File: config.mk
export PLATFORM = asap7
export DESIGN_NAME = fifo_rd_ctrl_flat
export DESIGN_NICKNAME = d
export VERILOG_FILES = /design/src/rtl/fifo_rd_ctrl_if.sv /design/src/rtl/fifo_rd_ctrl.sv /design/src/flat_wrapper.sv
export SDC_FILE = /design/constraint.sdc
export NUM_CORES = 1
export LEC_CHECK = 0
export ABC_AREA = 0
export ABC_CLOCK_PERIOD_IN_PS = 480
export BUFFER_PORTS_ARGS = -buffer_cell BUFx3_ASAP7_75t_R
export CAP_MARGIN = 0
export CORE_MARGIN = 1.5
export CORE_UTILIZATION = 45
export CORNER = TC
export DETAILED_ROUTE_END_ITERATION = 10
export MAX_ROUTING_LAYER = M5
export PLACE_DENSITY = 0.73
export SLEW_MARGIN = 20
export SYNTH_ARGS = -nofsm -noshare
export SYNTH_HDL_FRONTEND = slang
export SYNTH_SLANG_ARGS = --single-unit
File: constraint.sdc
# times in ps, capacitances in fF
create_clock -name rd_clk -period 480 [get_ports rd_clk]
set_clock_uncertainty 5 [all_clocks]
set_input_delay 48 -clock rd_clk [delete_from_list [all_inputs] [get_ports rd_clk]]
set_output_delay 48 -clock rd_clk [all_outputs]
set_load 5 [all_outputs]
File: src/rtl/fifo_rd_ctrl_if.sv
// Read-side bundle of the async FIFO: RAM read port plus the consumer valid/ready stream.
// The controller takes the master modport; the RAM/consumer side takes the slave modport.
interface fifo_rd_ctrl_if #(
    parameter int ADDR_WIDTH = 4,
    parameter int DATA_WIDTH = 8
);
    logic                  mem_rd_en;
    logic [ADDR_WIDTH-1:0] mem_rd_addr;
    logic [DATA_WIDTH-1:0] mem_rd_data;
    logic                  m_valid;
    logic                  m_ready;
    logic [DATA_WIDTH-1:0] m_data;

    modport master (
        output mem_rd_en, mem_rd_addr, m_valid, m_data,
        input  mem_rd_data, m_ready
    );

    modport slave (
        input  mem_rd_en, mem_rd_addr, m_valid, m_data,
        output mem_rd_data, m_ready
    );
endinterface

File: src/rtl/fifo_rd_ctrl.sv
// Async FIFO read-side controller: read pointer, RAM read issue with one-cycle latency,
// and a 2-entry first-word-fall-through output buffer, all in the rd_clk domain.
module fifo_rd_ctrl #(
    parameter int ADDR_WIDTH = 4,
    parameter int DATA_WIDTH = 8
) (
    input  logic                  rd_clk,
    input  logic                  rst_n,
    input  logic [ADDR_WIDTH:0]   wr_ptr_gray_sync,
    output logic [ADDR_WIDTH:0]   rd_ptr_gray,
    output logic [ADDR_WIDTH:0]   ram_level,
    output logic                  ptr_err,
    fifo_rd_ctrl_if.master        bus
);
    localparam int PW = ADDR_WIDTH + 1;
    localparam logic [PW-1:0] HALF_SPAN = {1'b1, {ADDR_WIDTH{1'b0}}};

    logic [PW-1:0]         wr_bin;
    logic [PW-1:0]         rd_ptr_bin_q, rd_ptr_bin_d;
    logic [PW-1:0]         rd_ptr_gray_q, rd_ptr_gray_d;
    logic [PW-1:0]         ram_level_q, ram_level_d;
    logic [PW-1:0]         rd_diff;
    logic                  ptr_err_q, ptr_err_d;
    logic [DATA_WIDTH-1:0] buf_q [2];
    logic                  head_q, head_d;
    logic                  tail;
    logic [1:0]            buf_cnt_q, buf_cnt_d;
    logic [1:0]            outstanding;
    logic                  inflight_q;
    logic                  mem_avail;
    logic                  pop;
    logic                  issue;

    // Gray -> binary: each binary bit is the XOR of all Gray bits at or above it.
    for (genvar gi = 0; gi < PW; gi++) begin : g_gray2bin
        assign wr_bin[gi] = ^wr_ptr_gray_sync[PW-1:gi];
    end

    always_comb begin
        mem_avail     = (rd_ptr_gray_q != wr_ptr_gray_sync);
        pop           = (buf_cnt_q != 2'd0) && bus.m_ready;
        outstanding   = buf_cnt_q + {1'b0, inflight_q};
        issue         = mem_avail && ((outstanding <= 2'd1) || pop);
        rd_ptr_bin_d  = rd_ptr_bin_q + {{ADDR_WIDTH{1'b0}}, issue};
        rd_ptr_gray_d = rd_ptr_bin_d ^ (rd_ptr_bin_d >> 1);
        ram_level_d   = wr_bin - rd_ptr_bin_d;
        rd_diff       = wr_bin - rd_ptr_bin_q;
        ptr_err_d     = ptr_err_q || (rd_diff > HALF_SPAN);
        tail          = head_q ^ buf_cnt_q[0];
        buf_cnt_d     = buf_cnt_q + {1'b0, inflight_q} - {1'b0, pop};
        // Head only moves when another word remains, so m_data holds its last value when empty.
        head_d        = head_q ^ (pop && ((buf_cnt_q == 2'd2) || inflight_q));
    end

    always_ff @(posedge rd_clk or negedge rst_n) begin
        if (!rst_n) begin
            rd_ptr_bin_q  <= '0;
            rd_ptr_gray_q <= '0;
            ram_level_q   <= '0;
            ptr_err_q     <= 1'b0;
            head_q        <= 1'b0;
            buf_cnt_q     <= 2'd0;
            inflight_q    <= 1'b0;
            for (int i = 0; i < 2; i++) begin
                buf_q[i] <= '0;
            end
        end else begin
            rd_ptr_bin_q  <= rd_ptr_bin_d;
            rd_ptr_gray_q <= rd_ptr_gray_d;
            ram_level_q   <= ram_level_d;
            ptr_err_q     <= ptr_err_d;
            head_q        <= head_d;
            buf_cnt_q     <= buf_cnt_d;
            inflight_q    <= issue;
            if (inflight_q) begin
                buf_q[tail] <= bus.mem_rd_data;
            end
        end
    end

    assign bus.mem_rd_en   = issue;
    assign bus.mem_rd_addr = rd_ptr_bin_q[ADDR_WIDTH-1:0];
    assign bus.m_valid     = (buf_cnt_q != 2'd0);
    assign bus.m_data      = buf_q[head_q];
    assign rd_ptr_gray     = rd_ptr_gray_q;
    assign ram_level       = ram_level_q;
    assign ptr_err         = ptr_err_q;
endmodule
File: src/flat_wrapper.sv
// flat-port wrapper written by rule: the top's interface ports become plain ports
module fifo_rd_ctrl_flat 
#(
    parameter int ADDR_WIDTH = 4,
    parameter int DATA_WIDTH = 8
)
  (rd_clk, rst_n, wr_ptr_gray_sync, rd_ptr_gray, ram_level, ptr_err, bus_mem_rd_en, bus_mem_rd_addr, bus_m_valid, bus_m_data, bus_mem_rd_data, bus_m_ready);
  fifo_rd_ctrl_if #(.ADDR_WIDTH(ADDR_WIDTH), .DATA_WIDTH(DATA_WIDTH)) bus_i ();
  input  logic rd_clk;
  input  logic rst_n;
  input  logic [ADDR_WIDTH:0] wr_ptr_gray_sync;
  output logic [ADDR_WIDTH:0] rd_ptr_gray;
  output logic [ADDR_WIDTH:0] ram_level;
  output logic ptr_err;
  output wire logic [$bits(bus_i.mem_rd_en)-1:0] bus_mem_rd_en;
  output wire logic [$bits(bus_i.mem_rd_addr)-1:0] bus_mem_rd_addr;
  output wire logic [$bits(bus_i.m_valid)-1:0] bus_m_valid;
  output wire logic [$bits(bus_i.m_data)-1:0] bus_m_data;
  input wire logic [$bits(bus_i.mem_rd_data)-1:0] bus_mem_rd_data;
  input wire logic [$bits(bus_i.m_ready)-1:0] bus_m_ready;
  assign bus_mem_rd_en = bus_i.mem_rd_en;
  assign bus_mem_rd_addr = bus_i.mem_rd_addr;
  assign bus_m_valid = bus_i.m_valid;
  assign bus_m_data = bus_i.m_data;
  assign bus_i.mem_rd_data = bus_mem_rd_data;
  assign bus_i.m_ready = bus_m_ready;
  fifo_rd_ctrl #(.ADDR_WIDTH(ADDR_WIDTH), .DATA_WIDTH(DATA_WIDTH)) u_core (.rd_clk(rd_clk), .rst_n(rst_n), .wr_ptr_gray_sync(wr_ptr_gray_sync), .rd_ptr_gray(rd_ptr_gray), .ram_level(ram_level), .ptr_err(ptr_err), .bus(bus_i));
endmodule
# Yosys cells after proc, flatten, opt, wreduce, memory -nomap -nowiden
# Index checks and enable logic that the tools add are counted.
[word_totals]
wordCells = 44
regBits = 36
inputBits = 16
output_inout_bits = 25
[classes]
n_mux = 6
n_lt_le_gt_ge = 5
n_eq_ne = 2
n_addsub = 5
bitwise = 5
n_reduce_logical = 12
[ops]
columns = ["cell", "n"]
rows = [
  ["$mux 8", 4],
  ["$bwmux 16", 1],
  ["$sub 5x5->5", 2],
  ["$demux 8 s1", 1],
  ["$add 5x1->5", 1],
  ["$gt 5x5->1 const B", 1],
  ["$ne 5x5->1", 1],
  ["$reduce_xor 5->1", 1],
  ["$xor 5x4->5", 1],
  ["$ge 2x2->1 const B", 2],
  ["$logic_and 1x1->1", 4],
  ["$not 1->2", 2],
  ["$reduce_xor 4->1", 1],
  ["$logic_or 1x1->1", 3],
  ["$reduce_xor 3->1", 1],
  ["$add 2x1->2", 1],
  ["$eq 2x2->1 const B", 1],
  ["$le 2x1->1 const B", 1],
  ["$lt 2x1->1 const B", 1],
  ["$reduce_bool 2->1", 1],
  ["$reduce_xor 2->1", 1],
  ["$sub 2x1->2", 1],
  ["$xor 1x1->1", 2],
]

# Depth between registers and ports, before layout
# Gate-level depths: netlist of the first run.
[logic_depth]
word_depth = 7
depth_mapped = 12
mapped_depth_nobuf = 11

# Worst setup path after synthesis of the first run
# No wires, ideal clock.
[synth_path]
kind = "flip-flop to flip-flop"
startpoint = "reg u_core.rd_ptr_bin_q[4] (netlist name)"
endpoint = "reg u_core.ram_level_q[3] (netlist: u_core.ram_level[3])"
setup_slack_ps = 48.3
period_less_slack_ps = 431.7
stages_incl_launch_ff = 12
t_arrival_ps = 407.9
required_ps = 456.2
n_path_buf = 0
path_cell_list = "DFFASRHQNx1 > XOR2x1 > AND5x2 > OR2x2 > INVx1 > AO21x1 > OA21x2 > FAx1 > INVx1 > FAx1 > XNOR2x2 > XNOR2x2"
[synth_rtl]
columns = ["element", "line", "text"]
rows = [
  ["end signal, assigned", "fifo_rd_ctrl.sv:70", "ram_level_q <= ram_level_d;"],
  ["end, declared", "fifo_rd_ctrl.sv:21", "logic [PW-1:0] ram_level_q, ram_level_d;"],
]

==> results_dict.tcl, run 1 <==
set metrics [dict create \
    synth-main-ff-cell "DFFASRHQNx1_ASAP7_75t_R" \
    hold_start "bus_mem_rd_data[1]" \
    asyncSetResetFlopFracSynth 1.00 \
    grt_max_degree 36 \
    cts_root_buf "BUFx2_ASAP7_75t_R" \
    synth.top_cell.area_share 0.427 \
    post_cts.repair.setup_buffers 0 \
    insertion_delay_ps 51 \
    worstSetupPathType "reg -> reg" \
    worstPathRequired_ps 513 \
    crit-reg2reg-launch "u_core.rd_ptr_bin_q[4]" \
    clk_pin_slew_worst_paths_ps 31 \
    power.share.combinational 0.627 \
    intPower_w 0.000390 \
    finalWirelength_um 541 \
    post_dp_cell_area_um2 37.2 \
    outcome "complete, no violations" \
    max_slew_margin 0.505 \
    yosys_warnings 1 \
    finalCriticalPeriod_ps 436 \
    firstDrtPassIters 4 \
    post_synth_inst_count 213 \
    cp_max_stage_cell "DFFASRHQNx1_ASAP7_75t_R" \
    powerDensity_nw_per_um2 18100 \
    core.rowCount 30 \
    clock_path_buffers 2 \
    layout.nets 305 \
    tritoncts.num_buffers 5 \
    worstPathBufferInverterCount 2 \
    depth_of_the_most_critical_reg_to_reg_path 11 \
    design.die.area_um2 128 \
    coreArea_um2 66.9 \
    min_path_cells 2 \
    crit_path_max_incr_delay_ps 80 \
    synth_top_cell_by_area "DFFASRHQNx1_ASAP7_75t_R" \
    post_cts.resized_instances 0 \
    post-synth-top-count-cell "DFFASRHQNx1_ASAP7_75t_R" \
    place.gp.congestion 0.529 \
    netSwitchingPower_w 0.000296 \
    drcViolationCount 0 \
    placed_cells 339 \
    synth_area_leaders "DFFASRHQNx1_ASAP7_75t_R 43%, XNOR2x2_ASAP7_75t_R 6.7%, OA21x2_ASAP7_75t_R 5.3%" \
    post_cts_hold_buffer_count 1 \
    number_of_top_level_pins 41 \
    flow.area_growth_from_synthesis_pct 22.1 \
    final_hold_viol_count 0 \
    drv_slew 0 \
    worst-endpoint-arrival_ps 469 \
    fmaxAchievable_mhz 2290 \
    critPathLaunch "u_core.rd_ptr_bin_q[4]" \
    detailedRoute.firstIterationViolations 30 \
    antenna_cells 0 \
    global_route.usage.total 0.0721 \
    dp_hpwl_um 428 \
    synthesis.area_per_instance_um2 0.146 \
    buffer_ports.inserted 40 \
    hp-class "in -> reg" \
    rsz0062_at_grt "no" \
    first_global_vias 1899 \
    clock_sink_count 35 \
    final.setup.tns_ps 0 \
    worst-slew-pin-transition_ps 159 \
    via_count 1978 \
    clock_tree_from_tritoncts "done" \
    reg2reg_slack_ps 44 \
    synth-seq-cells 35 \
    residual_antenna_violating_net_count_after_detailed_routing 0 \
    post_synth_most_frequent_cells "35 x DFFASRHQNx1_ASAP7_75t_R, 33 x INVx1_ASAP7_75t_R, 17 x AO21x1_ASAP7_75t_R, 17 x NOR2x1_ASAP7_75t_R, 16 x OA21x2_ASAP7_75t_R" \
    static_leakage_nw 23.7 \
    switching_share 0.432 \
    pwr-share-seq 0.300 \
    overflow 0 \
    period_share 0.909 \
    first_pass_grt_wire_length_um 913 \
    cp_max_fo 7 \
    timing.final.setup_violations 0 \
    fp.dieW_um 11.3 \
    floorplan.die.height_um 11.3 \
    cts.htree.levels 2 \
    starting_utilization_of_the_core_area 0.464 \
    stdcell_area_um2 38.0 \
    holdWs_ps 7.13 \
    critPathCaptureType "register" \
    start_kind "register" \
    crit_chain "XOR2x1 -> AND5x2 -> OR2x2 -> INVx1 -> AO21x1 -> OA21x2 -> FAx1 -> INVx1 -> FAx1 -> XNOR2x2 -> XNOR2x2" \
    synthesis.area_um2 31.1 \
    fraction_of_layout_cells_with_a_size_suffix_above_1 0.351 \
    detail_route.wl_per_cell_um 1.55 \
    peakVddDrop_mv 2.98 \
    power.clock.fraction 0.074 \
    critical-path-top-delay-family "XOR/XNOR gates" \
    post_layout_nonfiller_instances 348 \
    seq_area_frac_synth 0.427 \
    cell_count_along_the_critical_path 11 \
    max_cap_viol_count 0 \
    post_synth_cell_types 33 \
    via_per_inst 5.68 \
]
## final timing paths
check	endpoint
setup / recovery	u_core.ram_level[3]
hold / removal	u_core.buf_q[9]
setup reg to reg	u_core.ram_level[3]
hold reg to reg	u_core.buf_q[15]
max in group asynchronous	u_core.rd_ptr_bin_q[2]
min in group asynchronous	u_core.head_q
## per-stage QoR
stage / utilization / setup WS (ps) / total power (W)
4_1_cts: 0.567 / 43.3 / 0.000691
3_5_place_dp: 0.556 / 47.3 / 0.000641
5_1_grt: 0.567 / 31.6 / 0.000715
3_3_place_gp: 0.556 / 53.9 / 0.000638
6_report: 0.567 / 43.7 / 0.000686
2_1_floorplan: - / 48.3 / 0.000562
## placed cells by master (no fill, tap or decap), drive strengths merged
cell        n
BUF        50
DFFASRHQN  35
TIEHI      35
INV        34
NOR2       17
AO21       17
XNOR2      17
OA21       16
NAND2      12
OR3         9
XOR2        8
AND3        7
AND2        5
OR2         4
OA211       3
AO221       3
OR4         2
NOR3        2
OA31        2
FA          2
AOI21       1
OAI21       1
AND5        1
AO31        1
AOI22       1
AOI211      1
AO211       1
AND4        1
## registers in the layout, indices dropped and copies added (netlist names)
register and flops:
u_core.ram_level 5, u_core.buf_cnt_q 2, u_core.inflight_q 1, u_core.ptr_err 1, u_core.head_q 1, u_core.rd_ptr_bin_q 5, u_core.buf_q 16, u_core.rd_ptr_gray 4
## power by group through the flow
stage	sequential, W	combinational (W)	clock (W)
2_1_floorplan	0.000186	0.000377	0
6_report	0.000206	0.000430	0.0000505
3_3_place_gp	0.000209	0.000429	0
5_1_grt	0.000210	0.000451	0.0000545
3_5_place_dp	0.000209	0.000432	0
4_1_cts	0.000206	0.000434	0.0000515
## cell type report
class	instances	area [µm²]
Tap cell	60	1.75
Multi-Input combinational cell	134	15.5
Timing Repair Buffer	42	3.66
Sequential cell	35	13.3
Clock buffer	8	0.714
Tie cell	35	1.53
Inverter	34	1.50
Fill cell	348	29.0
## worst register-to-register path, stage by stage (launching register included)
cell	delay [ps]
DFFASRHQNx1_ASAP7_75t_R	80
XOR2x1_ASAP7_75t_R	35
AND5x2_ASAP7_75t_R	53
OR2x2_ASAP7_75t_R	33
INVx1_ASAP7_75t_R	15
AO21x1_ASAP7_75t_R	26
OA21x2_ASAP7_75t_R	23
FAx1_ASAP7_75t_R	35
INVx1_ASAP7_75t_R	21
FAx1_ASAP7_75t_R	27
XNOR2x2_ASAP7_75t_R	42
XNOR2x2_ASAP7_75t_R	28
## kinds of logic after synthesis
kind of cell             after synthesis  synth area share
flip-flops                            35             0.427
XOR/XNOR                              25             0.133
AO/OA/AOI/OAI                         47             0.173
adder cells (fa/ha/maj)                2            0.0131
other                                  1           0.00141
buffers and inverters                 43            0.0718
AND/OR/NAND/NOR                       60             0.182
## metal layers
metal / routed length [µm] / track usage / up-vias
M7: 0 / - / -
M6: 0 / - / 0
M5: 20 / 0.0162 / 0
M4: 38 / 0.0176 / 23
M3: 269 / 0.110 / 83
M2: 213 / 0.126 / 1091
M1: - / - / 781
No activity file was read; power rests on OpenSTA's default activity.
==> run 2: changes to the inputs <==
--- a/config.mk
+++ b/config.mk
@@ -7,14 +7,14 @@
 export LEC_CHECK = 0
 export ABC_AREA = 0
 export ABC_CLOCK_PERIOD_IN_PS = 480
-export BUFFER_PORTS_ARGS = -buffer_cell BUFx3_ASAP7_75t_R
 export CAP_MARGIN = 0
 export CORE_MARGIN = 1.5
 export CORE_UTILIZATION = 45
 export CORNER = TC
 export DETAILED_ROUTE_END_ITERATION = 10
+export DONT_BUFFER_PORTS = 1
 export MAX_ROUTING_LAYER = M5
-export PLACE_DENSITY = 0.73
+export PLACE_DENSITY = 0.67
 export SLEW_MARGIN = 20
 export SYNTH_ARGS = -nofsm -noshare
 export SYNTH_HDL_FRONTEND = slang
==> results_dict.tcl, run 2 (synthesis results as in run 1) <==
set metrics [dict create \
    starting_utilization_of_the_core_area 0.464 \
    overflow 0 \
    global_route.usage.total 0.0684 \
    period_share 0.894 \
    outcome "complete, no violations" \
    crit_path_frequent_cell "XNOR2x2_ASAP7_75t_R" \
    clock_sink_count 35 \
    cts_root_buf "BUFx2_ASAP7_75t_R" \
    layout.nets 275 \
    antenna_cells 0 \
    coreArea_um2 66.9 \
    flow.area_growth_from_synthesis_pct 13.6 \
    worstSetupPathType "reg -> reg" \
    via_per_inst 5.89 \
    buffer_ports.inserted 0 \
    worstPathRequired_ps 515 \
    design.die.area_um2 128 \
    drcViolationCount 0 \
    drv_slew 0 \
    final.setup.tns_ps 0 \
    post_layout_nonfiller_instances 318 \
    finalCriticalPeriod_ps 429 \
    peakVddDrop_mv 3.13 \
    regMostFlops "u_core.buf_q" \
    fmaxAchievable_mhz 2330 \
    cts.htree.levels 2 \
    clk_pin_slew_worst_paths_ps 33 \
    number_of_inserted_filler_cells_in_the_final_layout 375 \
    number_of_flip_flops_under_the_largest_register_name 16 \
    fraction_of_layout_cells_with_a_size_suffix_above_1 0.275 \
    core.rowCount 30 \
    first_pass_grt_wire_length_um 844 \
    firstDrtPassIters 3 \
    first_global_vias 1747 \
    static_leakage_nw 20.4 \
    cp_max_fo 7 \
    stdcell_area_um2 35.3 \
    detailedRoute.firstIterationViolations 36 \
    crit_chain "XOR2x1 -> AND5x2 -> OR2x2 -> XNOR2x2 -> AND2x2 -> FAx1 -> INVx1 -> FAx1 -> XNOR2x2 -> XNOR2x2" \
    critPathCaptureType "register" \
    final_hold_viol_count 0 \
    cp_max_stage_cell "DFFASRHQNx1_ASAP7_75t_R" \
    powerDensity_nw_per_um2 18100 \
    place_worst_setup_slack_ps 55.1 \
    floorplan.die.height_um 11.3 \
    rsz0062_at_grt "no" \
    final_critical_path_setup_slack_ps 50.8 \
    max_slew_margin 0.532 \
    residual_antenna_violating_net_count_after_detailed_routing 0 \
    worst-slew-pin-transition_ps 150 \
    placed_cells 301 \
    timing.final.setup_violations 0 \
    place.gp.congestion 0.559 \
    worst-endpoint-arrival_ps 464 \
    finalWirelength_um 527 \
    grt_max_degree 36 \
    crit_path_max_incr_delay_ps 81 \
    dp_hpwl_um 416 \
    post_cts.repair.setup_buffers 0 \
    start_kind "register" \
    number_of_top_level_pins 41 \
    holdWs_ps 7.19 \
    max_cap_viol_count 0 \
    fp.dieW_um 11.3 \
    mostFrequentLayoutCells "35 x DFFASRHQNx1_ASAP7_75t_R, 35 x TIEHIx1_ASAP7_75t_R, 33 x INVx1_ASAP7_75t_R, 17 x NOR2x1_ASAP7_75t_R, 17 x AO21x1_ASAP7_75t_R" \
    via_count 1872 \
    hp-class "in -> reg" \
    clock_tree_from_tritoncts "done" \
    clock_path_buffers 2 \
    post_dp_cell_area_um2 33.9 \
    detail_route.wl_per_cell_um 1.66 \
    tritoncts.num_buffers 5 \
    insertion_delay_ps 52 \
]
run 2: cell count changes in the layout (fill, tap and decap cells not counted), sizes merged:
cell and delta:
INV +1, BUF -31
run 2: cell type report:
type                    count  area [µm²]  share of cell area
clock inverters             1      0.0729             0.00206
inverters                  34        1.50              0.0425
tie cells                  35        1.53              0.0433
clock buffers               7       0.744              0.0210
flip-flops and latches     35        13.3               0.376
well taps                  60        1.75              0.0495
multi-input cells         134        15.5               0.440
repair buffers             12       0.919              0.0260
run 2: power by group:
group / switching, W / leakage, nW / internal (W)
clock: 0.0000286 / 0.964 / 0.0000271
sequential: 0.0000417 / 6.25 / 0.000156
combinational: 0.000216 / 13.2 / 0.000169
run 2: worst paths after layout:
kind	from	end	slack, ps	depth (start not counted)
max	u_core.rd_ptr_bin_q[4]	u_core.ram_level[3]	51	10
min	bus_mem_rd_data[6]	u_core.buf_q[14]	7	2
max reg2reg	u_core.rd_ptr_bin_q[4]	u_core.ram_level[3]	51	10
min reg2reg	u_core.buf_q[15]	u_core.buf_q[15]	65	2
min in group asynchronous	rst_n	u_core.buf_q[15]	13	1
max in group asynchronous	rst_n	u_core.rd_ptr_bin_q[1]	423	1
run 2: timing repair:
item                                    4_1_cts  5_1_grt
gates resized for setup                       0        0
endpoints found under the setup margin        0        0
hold buffers                                  9        0
endpoints found under the hold margin        51        0
run 2: worst max-delay path: cells and delay by family (launching register included):
family / cells / cell delay, ps
fa+ha+maj: 2 / 57
buf+inv: 1 / 21
simple gates: 3 / 109
xor+xnor: 4 / 143
flops: 1 / 81
run 2: per-stage QoR:
step / util / power [W]
3_5_place_dp: 0.506 / 0.000586
6_report: 0.528 / 0.000639
5_1_grt: 0.528 / 0.000665
2_1_floorplan: - / 0.000562
3_3_place_gp: 0.506 / 0.000584
4_1_cts: 0.528 / 0.000644
run 2: routing by layer:
layer / wire length (µm) / share of wire / track usage / vias to the layer above
M1: - / - / - / 721
M2: 197 / 0.37 / 0.116 / 1020
M3: 251 / 0.48 / 0.101 / 104
M4: 48 / 0.091 / 0.0208 / 27
M5: 30 / 0.057 / 0.0208 / 0
M6: 0 / 0 / - / 0
M7: 0 / 0 / - / -
==> run 3: changes to the inputs <==
==> constraint.sdc (replaced) <==
# times in ps, capacitances in fF
create_clock -name rd_clk -period 480 [get_ports rd_clk]
set_clock_uncertainty 5 [all_clocks]
set_input_delay 24 -clock rd_clk [delete_from_list [all_inputs] [get_ports rd_clk]]
set_output_delay 24 -clock rd_clk [all_outputs]
set_load 5 [all_outputs]
==> results_dict.tcl, run 3 (synthesis results as in run 1) <==
set metrics [dict create \
    outcome "complete, no violations" \
    max_cap_viol_count 0 \
    place.gp.congestion 0.559 \
    final_hold_viol_count 0 \
    rsz0062_at_grt "no" \
    static_leakage_nw 22.4 \
    tritoncts.num_buffers 5 \
    detailedRoute.firstIterationViolations 60 \
    clock_path_buffers 2 \
    flow.area_growth_from_synthesis_pct 20.4 \
    fmaxAchievable_mhz 2330 \
    cp_max_fo 7 \
    grt_max_degree 36 \
    antenna_cells 0 \
    hp-class "in -> reg" \
    period_share 0.894 \
    critPathCaptureType "register" \
    coreArea_um2 66.9 \
    crit-reg2reg-launch "u_core.rd_ptr_bin_q[4]" \
    finalCriticalPeriod_ps 429 \
    clock_sink_count 35 \
    worstPathRequired_ps 515 \
    worst-endpoint-arrival_ps 464 \
    fp.dieW_um 11.3 \
    place_worst_setup_slack_ps 55.1 \
    firstDrtPassIters 3 \
    worstSetupPathType "reg -> reg" \
    clk_pin_slew_worst_paths_ps 34 \
    finalWirelength_um 551 \
    mostFrequentLayoutCells "43 x BUFx2_ASAP7_75t_R, 35 x DFFASRHQNx1_ASAP7_75t_R, 35 x TIEHIx1_ASAP7_75t_R, 33 x INVx1_ASAP7_75t_R" \
    residual_antenna_violating_net_count_after_detailed_routing 0 \
    powerDensity_nw_per_um2 17700 \
    crit_chain "XOR2x1 -> AND5x2 -> OR2x2 -> XNOR2x2 -> AND2x2 -> FAx1 -> INVx1 -> FAx1 -> XNOR2x2 -> XNOR2x2" \
    final_common_cell "BUFx2_ASAP7_75t_R" \
    max_slew_margin 0.529 \
    worst-slew-pin-transition_ps 151 \
    drv_slew 0 \
    via_per_inst 5.70 \
    first_pass_grt_wire_length_um 877 \
    holdWs_ps 2.27 \
    critPathLaunch "u_core.rd_ptr_bin_q[4]" \
    buffer_ports.inserted 0 \
    first_global_vias 1856 \
    detail_route.wl_per_cell_um 1.59 \
    design.die.area_um2 128 \
    fraction_of_layout_cells_with_a_size_suffix_above_1 0.348 \
    final.setup.tns_ps 0 \
    crit_path_max_incr_delay_ps 81 \
    start_kind "register" \
    cts_root_buf "BUFx2_ASAP7_75t_R" \
    drcViolationCount 0 \
    insertion_delay_ps 52 \
    starting_utilization_of_the_core_area 0.464 \
    number_of_flip_flops_under_the_largest_register_name 16 \
    layout.nets 304 \
    floorplan.die.height_um 11.3 \
    global_route.usage.total 0.0706 \
    overflow 0 \
    final_critical_path_setup_slack_ps 51.0 \
    dp_hpwl_um 416 \
    regMostFlops "u_core.buf_q" \
    peakVddDrop_mv 3.16 \
    core.rowCount 30 \
    cts.htree.levels 2 \
    hold_start "bus_m_ready" \
    via_count 1978 \
    clock_tree_from_tritoncts "done" \
    timing.final.setup_violations 0 \
    cp_max_stage_cell "DFFASRHQNx1_ASAP7_75t_R" \
    post_cts.repair.setup_buffers 0 \
    number_of_top_level_pins 41 \
    crit_path_frequent_cell "XNOR2x2_ASAP7_75t_R" \
]
## run 3: worst paths after layout
path	end	slack, ps	depth (start not counted)
max in group asynchronous	u_core.rd_ptr_bin_q[1]	431	2
max	u_core.ram_level[3]	51	10
min in group asynchronous	u_core.head_q	5	2
min reg2reg	u_core.buf_q[15]	65	2
max reg2reg	u_core.ram_level[3]	51	10
min	u_core.buf_cnt_q[1]	2	2
## run 3: report_power, final
part           total [W]  switching [W]  internal (W)
Combinational   0.000408       0.000222      0.000185
Sequential      0.000198      0.0000418      0.000156
Clock          0.0000559      0.0000288     0.0000271
## run 3: per-stage QoR
step	util	cells	instance area (µm²)	power, W
4_1_cts	0.554	342	37.1	0.000665
5_1_grt	0.559	347	37.4	0.000688
2_1_floorplan	-	247	32.6	0.000562
3_5_place_dp	0.506	301	33.9	0.000586
6_report	0.559	347	37.4	0.000661
3_3_place_gp	0.506	301	33.9	0.000584
## run 3: worst max-delay path: cells and delay by family, from the launching register on
| kind | cells | cell delay, ps |
|---|---|---|
| AND/OR/NAND/NOR | 3 | 109 |
| adder cells (fa/ha/maj) | 2 | 57 |
| flip-flops | 1 | 81 |
| XOR/XNOR | 4 | 143 |
| buffers and inverters | 1 | 21 |
## run 3: what timing repair did
item,4_1_cts,5_1_grt
endpoints found under the hold margin,55,5
hold buffers,33,5
resized for setup,0,0
## run 3: per-layer routing
metal | wire length, µm | global-route usage | vias to the layer above
M7 | 0 | - | -
M6 | 0 | - | 0
M5 | 26 | 0.0185 | 0
M4 | 46 | 0.0201 | 27
M3 | 270 | 0.108 | 95
M2 | 207 | 0.118 | 1077
M1 | - | - | 779
## run 3: final cells by class
type | instances | area (µm²)
Sequential cell | 35 | 13.3
Inverter | 34 | 1.50
Clock inverter | 1 | 0.0729
Fill cell | 368 | 29.5
Timing Repair Buffer | 41 | 3.03
Tie cell | 35 | 1.53
Multi-Input combinational cell | 134 | 15.5
Tap cell | 60 | 1.75
Clock buffer | 7 | 0.744
